$ cat config.mk
export PLATFORM = asap7
export DESIGN_NAME = arbitro_datapath
export DESIGN_NICKNAME = d
export VERILOG_FILES = /design/src/rtl/arbitro_datapath_pkg.sv /design/src/rtl/arbitro_datapath_detector_borda.sv /design/src/rtl/arbitro_datapath.sv
export SDC_FILE = /design/constraint.sdc
export NUM_CORES = 1
export LEC_CHECK = 0
export BUFFER_PORTS_ARGS = -buffer_cell BUFx4_ASAP7_75t_R
export CORE_MARGIN = 1.5
export CORE_UTILIZATION = 45
export CORNER = BC
export DETAILED_ROUTE_END_ITERATION = 10
export HOLD_SLACK_MARGIN = 10.0
export PLACE_DENSITY = 0.78
export SLEW_MARGIN = 20
export SYNTH_ARGS = -nofsm -noshare
export SYNTH_HDL_FRONTEND = slang
export SYNTH_SLANG_ARGS = --single-unit
$ cat constraint.sdc
# times in ps, capacitances in fF
create_clock -name clk -period 170 [get_ports clk]
set_clock_uncertainty 20 [all_clocks]
set_input_delay 34 -clock clk [delete_from_list [all_inputs] [get_ports clk]]
set_output_delay 34 -clock clk [all_outputs]
set_load 1 [all_outputs]
$ cat src/rtl/arbitro_datapath_pkg.sv
// Shared definitions for the datapath arbiter:
// state encodings, default timeout, output bundle.
package arbitro_datapath_pkg;

  localparam logic [2:0] OCIOSO  = 3'd0;
  localparam logic [2:0] INICIA  = 3'd1;
  localparam logic [2:0] AGUARDA = 3'd2;
  localparam logic [2:0] CONCLUI = 3'd3;
  localparam logic [2:0] ERRO    = 3'd4;

  localparam int TIMEOUT_DEF = 16;

  typedef struct packed {
    logic inicio;
    logic gnt0;
    logic gnt1;
    logic done0;
    logic done1;
    logic erro;
    logic ocupado;
    logic sel_req;
  } saidas_t;

  // Lone requester wins; on a tie the one that did not go last wins.
  function automatic logic escolhe(
    input logic r0,
    input logic r1,
    input logic ult
  );
    return (r0 & r1) ? ~ult : r1;
  endfunction

endpackage

$ cat src/rtl/arbitro_datapath_detector_borda.sv
// Rising-edge detector on a registered copy of the input.
// The copy resets high so a level already present is not an edge.
module detector_borda (
  input  logic clk,
  input  logic rst,
  input  logic d,
  output logic borda
);

  logic d_q;
  logic d_d;

  always_comb begin
    d_d = d;
  end

  always_ff @(posedge clk) begin
    if (rst) begin
      d_q <= 1'b1;
    end else begin
      d_q <= d_d;
    end
  end

  assign borda = d & ~d_q;

endmodule

$ cat src/rtl/arbitro_datapath.sv
// Round-robin owner of the shared polynomial datapath:
// launch, wait for pronto, report done or timeout.
module arbitro_datapath
  import arbitro_datapath_pkg::*;
#(
  parameter int TIMEOUT_CYC = TIMEOUT_DEF,
  parameter int CNT_W       = 5
) (
  input  logic clk,
  input  logic rst,
  input  logic req0,
  input  logic req1,
  input  logic pronto,
  output logic inicio,
  output logic rst_dp,
  output logic sel_req,
  output logic gnt0,
  output logic gnt1,
  output logic done0,
  output logic done1,
  output logic erro,
  output logic ocupado
);

  localparam logic [CNT_W-1:0] CNT_MAX =
    CNT_W'(TIMEOUT_CYC - 1);

  logic [2:0]       estado_q, estado_d;
  logic             ult_q, ult_d;
  logic [CNT_W-1:0] cnt_q, cnt_d;
  saidas_t          out_q, out_d;
  logic             borda;
  logic             w;
  logic             ativo_d;
  logic             fim_d;

  detector_borda u_borda (
    .clk   (clk),
    .rst   (rst),
    .d     (pronto),
    .borda (borda)
  );

  always_comb begin
    estado_d = estado_q;
    ult_d    = ult_q;
    cnt_d    = cnt_q;
    w        = out_q.sel_req;
    unique case (estado_q)
      OCIOSO: begin
        if (req0 | req1) begin
          w        = escolhe(req0, req1, ult_q);
          estado_d = INICIA;
        end
      end
      INICIA: begin
        cnt_d    = '0;
        estado_d = AGUARDA;
      end
      AGUARDA: begin
        cnt_d = cnt_q + 1'b1;
        // A completion edge beats a simultaneous timeout.
        if (borda) begin
          estado_d = CONCLUI;
        end else if (cnt_q == CNT_MAX) begin
          estado_d = ERRO;
        end
      end
      CONCLUI, ERRO: begin
        ult_d    = out_q.sel_req;
        estado_d = OCIOSO;
      end
      default: begin
        estado_d = OCIOSO;
      end
    endcase
  end

  always_comb begin
    ativo_d       = (estado_d != OCIOSO);
    fim_d         = (estado_d == CONCLUI) ||
                    (estado_d == ERRO);
    out_d         = '0;
    out_d.inicio  = (estado_d == INICIA);
    out_d.gnt0    = ativo_d & ~w;
    out_d.gnt1    = ativo_d & w;
    out_d.done0   = fim_d & ~w;
    out_d.done1   = fim_d & w;
    out_d.erro    = (estado_d == ERRO);
    out_d.ocupado = ativo_d;
    out_d.sel_req = w;
  end

  always_ff @(posedge clk) begin
    if (rst) begin
      estado_q <= OCIOSO;
      ult_q    <= 1'b1;
      cnt_q    <= '0;
      out_q    <= '0;
    end else begin
      estado_q <= estado_d;
      ult_q    <= ult_d;
      cnt_q    <= cnt_d;
      out_q    <= out_d;
    end
  end

  assign inicio  = out_q.inicio;
  assign gnt0    = out_q.gnt0;
  assign gnt1    = out_q.gnt1;
  assign done0   = out_q.done0;
  assign done1   = out_q.done1;
  assign erro    = out_q.erro;
  assign ocupado = out_q.ocupado;
  assign sel_req = out_q.sel_req;
  assign rst_dp  = rst | (estado_q == ERRO);

endmodule

==> flow_metrics.py, run 1 <==
metrics = {
    "status": {
        "status": "complete, but fails checks",
        "violations": "negative setup slack",
    },
    "drt": {
        "num_vias": 844,
        "wl_per_cell_microns": 1.32,
        "totalWireLength_microns": 213,
        "antenna_left": 0,
        "drt_iter0_drc": 8,
        "vias_per_cell": 5.24,
        "drc": 0,
        "first_pass_iters": 3,
    },
    "timing": {
        "final.setup.tns_ps": -58.7,
        "final-hold-violation-count": 0,
        "setup_viol": 9,
        "worstMarginPinSlew_ps": 46.9,
        "hold_ws_ps": 11.9,
        "fin_crit_sh_pct": 113,
        "fin_ws_ps": -21.5,
        "period_minus_slack_ps": 191,
        "max_clock_freq_mhz": 5220,
        "rsz0062_at_grt": "true",
        "relSlewSlack_pct": 85.3,
        "drv_slew": 0,
    },
    "power_and_ir_drop": {
        "switching_share_pct": 26.0,
        "power_leakage_nw": 11.1,
        "ir_worst_vdd_mv": 10.2,
        "powerDensity_nw_per_um2": 24700,
        "power_w": 0.000398,
        "power_frac_comb_pct": 27.5,
        "seqPwrFrac_pct": 44.3,
        "pwr-share-clk_pct": 28.2,
        "internal-power_w": 0.000294,
        "switchingPower_w": 0.000104,
    },
    "clocking": {
        "cts_buffers": 3,
        "cts_root_buf": "BUFx2",
        "clk_pin_slew_ps": 23,
        "htreeDepth": 1,
        "clk_path_buf_depth": 2,
        "clock_sinks": 17,
        "clock_latency_ps": 33,
        "tritoncts": "done",
    },
    "critical_path": {
        "path_class": "reg2out",
        "start_kind": "register",
        "worstSetupEndpointType": "primary output",
        "regToRegSetupSlack_ps": -9,
        "r2r_start": "estado_q[1]",
        "cp_slowest_cell": "DFFHQNx2",
        "crit_required_ps": 116,
        "worstSetupStartpoint": "estado_q[0]",
        "crit_chain": "AND2x4 > AO21x1 > BUFx4f",
        "reg2reg_depth": 6,
        "crit_arrival_ps": 137,
        "slowest_delay_ps": 55,
        "worst-path-max-fanout": 6,
    },
    "finish": {
        "drive_gt1_share_pct": 48.8,
        "fin_nets": 131,
        "syn_to_final_growth_pct": 41.4,
        "antenna_cells": 0,
        "instances_no_fill": 161,
    },
    "grt": {
        "grt_pass1_vias": 885,
        "gr-total-overflow": 0,
        "track_usage_pct": 4.33,
        "grt_max_degree": 11,
        "grt_pass1_wl_microns": 374,
    },
    "hold_path": {
        "hold_class": "in2reg",
        "holdCritStartpoint": "pronto",
        "hold_depth": 3,
    },
    "placement": {
        "dp_hpwl_microns": 157,
        "numPortBuffers": 13,
        "place_congestion": 0.470,
        "post-place-ws_ps": -0.363,
        "dp_cells": 147,
    },
    "synth": {
        "synthesis.instances": 90,
        "ys_ff_latch": 17,
        "ys.flop_type": "DFFHQNx1",
        "synth.area.top_cells": "DFFHQNx1 (44%), INVx1 (6.5%), NAND2x1 (6.1%)",
        "yosysSeqAreaShare_pct": 43.5,
        "synth_common_cells": "DFFHQNx1 (17), INVx1 (17), NAND2x1 (8)",
        "syn_avg_cell_area_sq_um": 0.127,
        "synth_top_area_cell": "DFFHQNx1",
        "synth.net_count": 95,
        "ys_warn_count": 1,
        "synth_area_sq_um": 11.4,
        "synth_top_area_share_pct": 43.5,
        "async_flop_share_pct": 0,
        "synth_cell_types": 25,
    },
    "floorplanning": {
        "fp-row-count": 18,
        "dieArea_sq_um": 64.5,
        "die_w_microns": 8.03,
        "die_y_microns": 8.03,
        "io_pins": 14,
        "start_util_pct": 47.2,
        "coreArea_sq_um": 24.1,
    },
    "job": {
        "max_cap_violations": 0,
    },
}
-- final timing paths --
| kind | end |
|---|---|
| worst max-delay path | rst_dp |
| worst min-delay path | u_borda.d_q |
| worst max register to register | done0 |
| worst min register to register | cnt_q[4] |
-- registers in the layout (all words and copies together), names as in the netlist --
name / flops
ocupado: 1
estado_q: 3
cnt_q: 5
gnt0: 1
u_borda.d_q: 1
inicio: 1
sel_req: 1
done0: 1
gnt1: 1
done1: 1
ult_q: 1
-- placed cells by master, fill, tap and decap left out, drive strengths merged, types with 3 or more instances in the layout --
cell type,count
AO32,4
NOR2,3
BUF,37
AO21,9
AND3,4
DFFHQN,17
INV,18
AND2,7
NAND2,8
OR4,3
OR3,3
-- area by class of cell --
| type | count | area (sq um) |
|---|---|---|
| clock buffers | 4 | 0.452 |
| inverters | 18 | 0.831 |
| repair buffers | 33 | 3.15 |
| fillers | 127 | 8.05 |
| well taps | 36 | 1.05 |
| multi-input cells | 53 | 5.63 |
| flip-flops and latches | 17 | 4.99 |
-- power groups by stage --
| stage | Clock (W) | Combinational (W) | Sequential [W] |
|---|---|---|---|
| final | 0.000112 | 0.000110 | 0.000176 |
| after global routing | 0.000119 | 0.000114 | 0.000177 |
| after CTS | 0.000113 | 0.000105 | 0.000176 |
| after detailed placement | 0 | 0.0000932 | 0.000183 |
| after global placement | 0 | 0.0000927 | 0.000182 |
| after floorplan | 0 | 0.0000603 | 0.000182 |
-- worst max-delay path: cells and delay by family (launching register included) --
kind | cells | cell delay (ps)
buffers and inverters | 1 | 13
AND/OR/NAND/NOR | 1 | 21
AO/OA/AOI/OAI | 1 | 16
flip-flops | 1 | 55
-- cell families (layout without fill, tap and decap cells) --
logic type | count (synthesis) | in the layout | synth area share, %
DFF | 17 | 17 | 43.5
xor gates and xnor gates | 1 | 1 | 1.41
and+or+nand+nor | 31 | 31 | 25.5
buffers and inverters | 20 | 55 | 9.09
AOI/OAI and AO/OA | 21 | 21 | 20.5
-- per-stage QoR --
step / instance area (sq um) / utilization, %
finish: 16.1 / 66.7
global route: 16.1 / 66.7
CTS: 15.8 / 65.6
detailed placement: 14.4 / 59.8
global placement: 14.4 / 59.8
floorplan: 11.4 / -
-- per-layer routing --
layer | global-route usage (%) | wire length [microns] | vias up
M4 | 1.43 | 9 | 11
M7 | 0 | 0 | -
M2 | 8.32 | 80 | 438
M1 | - | - | 367
M3 | 9.76 | 118 | 28
M6 | 0 | 0 | 0
M5 | 1.26 | 4 | 0
-- repair_timing --
| action | 4_1_cts | 5_1_grt |
|---|---|---|
| hold buffers | 5 | 0 |
| endpoints found under the hold margin | 6 | 0 |
| setup buffers | 4 | 1 |
| setup endpoints to repair | 3 | 7 |
| pin swaps | 2 | 14 |
| gates resized for setup | 7 | 3 |
(Power assumes the default switching activity.)
==> run 2: changes to the inputs <==
CTS_CLUSTER_DIAMETER = 15   (was default)
PLACE_DENSITY = 0.72   (was 0.78)
TNS_END_PERCENT = 1   (was default)
==> flow_metrics.py, run 2 (synthesized netlist as in run 1, its figures left out) <==
metrics = {
    "floorplanning": {
        "coreArea_sq_um": 24.1,
        "fp-row-count": 18,
        "die_w_microns": 8.03,
        "die_y_microns": 8.03,
        "start_util_pct": 47.2,
        "dieArea_sq_um": 64.5,
        "io_pins": 14,
    },
    "grt": {
        "track_usage_pct": 4.09,
        "grt_pass1_vias": 832,
        "gr-total-overflow": 0,
        "grt_max_degree": 11,
        "grt_pass1_wl_microns": 348,
    },
    "drt": {
        "route.m4.wl_microns": 16,
        "vias_per_cell": 5.56,
        "totalWireLength_microns": 212,
        "m3RoutedLength_microns": 114,
        "wl_per_cell_microns": 1.32,
        "drc": 0,
        "antenna_left": 0,
        "first_pass_iters": 2,
        "drt_iter0_drc": 15,
        "wl_m2_microns": 75,
        "num_vias": 895,
    },
    "hold_path": {
        "hold_class": "in2reg",
    },
    "clocking": {
        "clk_path_buf_depth": 2,
        "clock_sinks": 17,
        "cts_root_buf": "BUFx2",
        "clock_latency_ps": 33,
        "cts_buffers": 3,
        "clk_pin_slew_ps": 23,
        "tritoncts": "done",
        "htreeDepth": 1,
    },
    "power_and_ir_drop": {
        "ir_worst_vdd_mv": 9.61,
        "powerDensity_nw_per_um2": 24900,
        "power_leakage_nw": 11.1,
        "power_w": 0.000401,
    },
    "status": {
        "violations": "negative setup slack",
        "status": "complete, but fails checks",
    },
    "finish": {
        "multiInputGateArea_sq_um": 5.63,
        "post-route-util_pct": 66.8,
        "syn_to_final_growth_pct": 41.7,
        "seqCellArea_sq_um": 4.99,
        "top_register": "cnt_q",
        "drive_gt1_share_pct": 48.8,
        "antenna_cells": 0,
        "nFillCells": 136,
        "mostFrequentLayoutCell": "INVx1",
        "mostFrequentLayoutCells": "INVx1 (16), DFFHQNx1 (15), BUFx3 (14)",
        "fin_nets": 131,
        "largest_reg_flops": 5,
        "top_regs": "cnt_q: 5 flops, estado_q: 3 flops",
    },
    "placement": {
        "numPortBuffers": 13,
        "place_congestion": 0.480,
        "dp_hpwl_microns": 158,
        "post-place-ws_ps": -1.93,
    },
    "critical_path": {
        "worstSetupEndpointType": "primary output",
        "regToRegSetupSlack_ps": -11,
        "crit_chain": "BUFx6f > AND2x4 > AO21x1 > BUFx4f",
        "worstSetupStartpoint": "estado_q[1]",
        "worst-path-max-fanout": 2,
        "crit_family": "flip-flops",
        "crit_arrival_ps": 137,
        "cp-endpoint": "rst_dp",
        "slowest_delay_ps": 47,
        "r2r_start": "estado_q[1]",
        "reg2reg_depth": 6,
        "start_kind": "register",
        "path_class": "reg2out",
        "cp_slowest_cell": "DFFHQNx2",
        "timing.rr.end": "done0",
        "crit_required_ps": 116,
        "worstPathBufferInverterCount": 2,
        "cp_num_cells": 4,
    },
    "timing": {
        "max_clock_freq_mhz": 5240,
        "drv_slew": 0,
        "fin_crit_sh_pct": 112,
        "relSlewSlack_pct": 86.6,
        "rsz0062_at_grt": "true",
        "fin_ws_ps": -20.8,
        "period_minus_slack_ps": 191,
        "worstMarginPinSlew_ps": 42.9,
        "setup_viol": 11,
        "final.setup.tns_ps": -65.5,
        "final-hold-violation-count": 0,
    },
    "job": {
        "max_cap_violations": 0,
    },
}
-- run 2: cell count changes in the layout (fill, tap and decap cells not counted) --
cell | before | now
BUFx3 | 13 | 14
BUFx4f | 2 | 1
BUFx2 | 8 | 7
BUFx6f | 2 | 3
-- run 2: worst min path at each step --
stage	startpoint	end	slack (ps)	cells past startpoint
after global placement	cnt_q[4]	cnt_q[4]	27	1
after global routing	rst	u_borda.d_q	12	3
after floorplan	pronto	u_borda.d_q	19	1
final	rst	u_borda.d_q	13	3
after CTS	rst	u_borda.d_q	13	3
after detailed placement	cnt_q[4]	cnt_q[4]	27	1
-- run 2: routing by layer --
layer | GRT usage [%] | part of all wire, % | vias up
M1 | - | - | 367
M2 | 7.53 | 35 | 475
M3 | 8.82 | 54 | 42
M4 | 1.92 | 7.5 | 11
M5 | 1.51 | 2.8 | 0
M6 | 0 | 0 | 0
M7 | 0 | 0 | -
-- run 2: per-stage QoR --
stage,hold slack [ps],instance area [sq um],cells
after floorplan,19.2,11.4,90
after detailed placement,27.5,14.3,145
final,13.5,16.1,161
after CTS,12.6,15.6,158
after global placement,27.4,14.3,145
after global routing,11.9,16.1,161
-- run 2: report_power, final --
group	total, W	internal (W)	switching [W]
Sequential	0.000175	0.000168	0.00000718
Combinational	0.000113	0.0000645	0.0000488
Clock	0.000113	0.0000635	0.0000496
-- run 2: final cells by class --
cell class	instances	area share, %
inverters	18	5.15
well taps	36	6.50
multi-input cells	53	34.9
repair buffers	33	19.8
clock buffers	4	2.80
flip-flops and latches	17	30.9
-- run 2: worst register-to-register path, stage by stage, from the launching register on --
cell	delay [ps]
DFFHQNx2	47
BUFx3	17
BUFx6f	13
AND3x4	19
NAND2x1	8
AO32x2	29
AND3x1	21
-- run 2: what timing repair did --
| action | 4_1_cts | 5_1_grt |
|---|---|---|
| setup buffers | 3 | 3 |
| resized for setup | 7 | 7 |
| hold buffers | 6 | 0 |
| endpoints found under the setup margin | 3 | 7 |
| cloned | 0 | 0 |
| endpoints found under the hold margin | 6 | 0 |
| pin swaps | 1 | 7 |
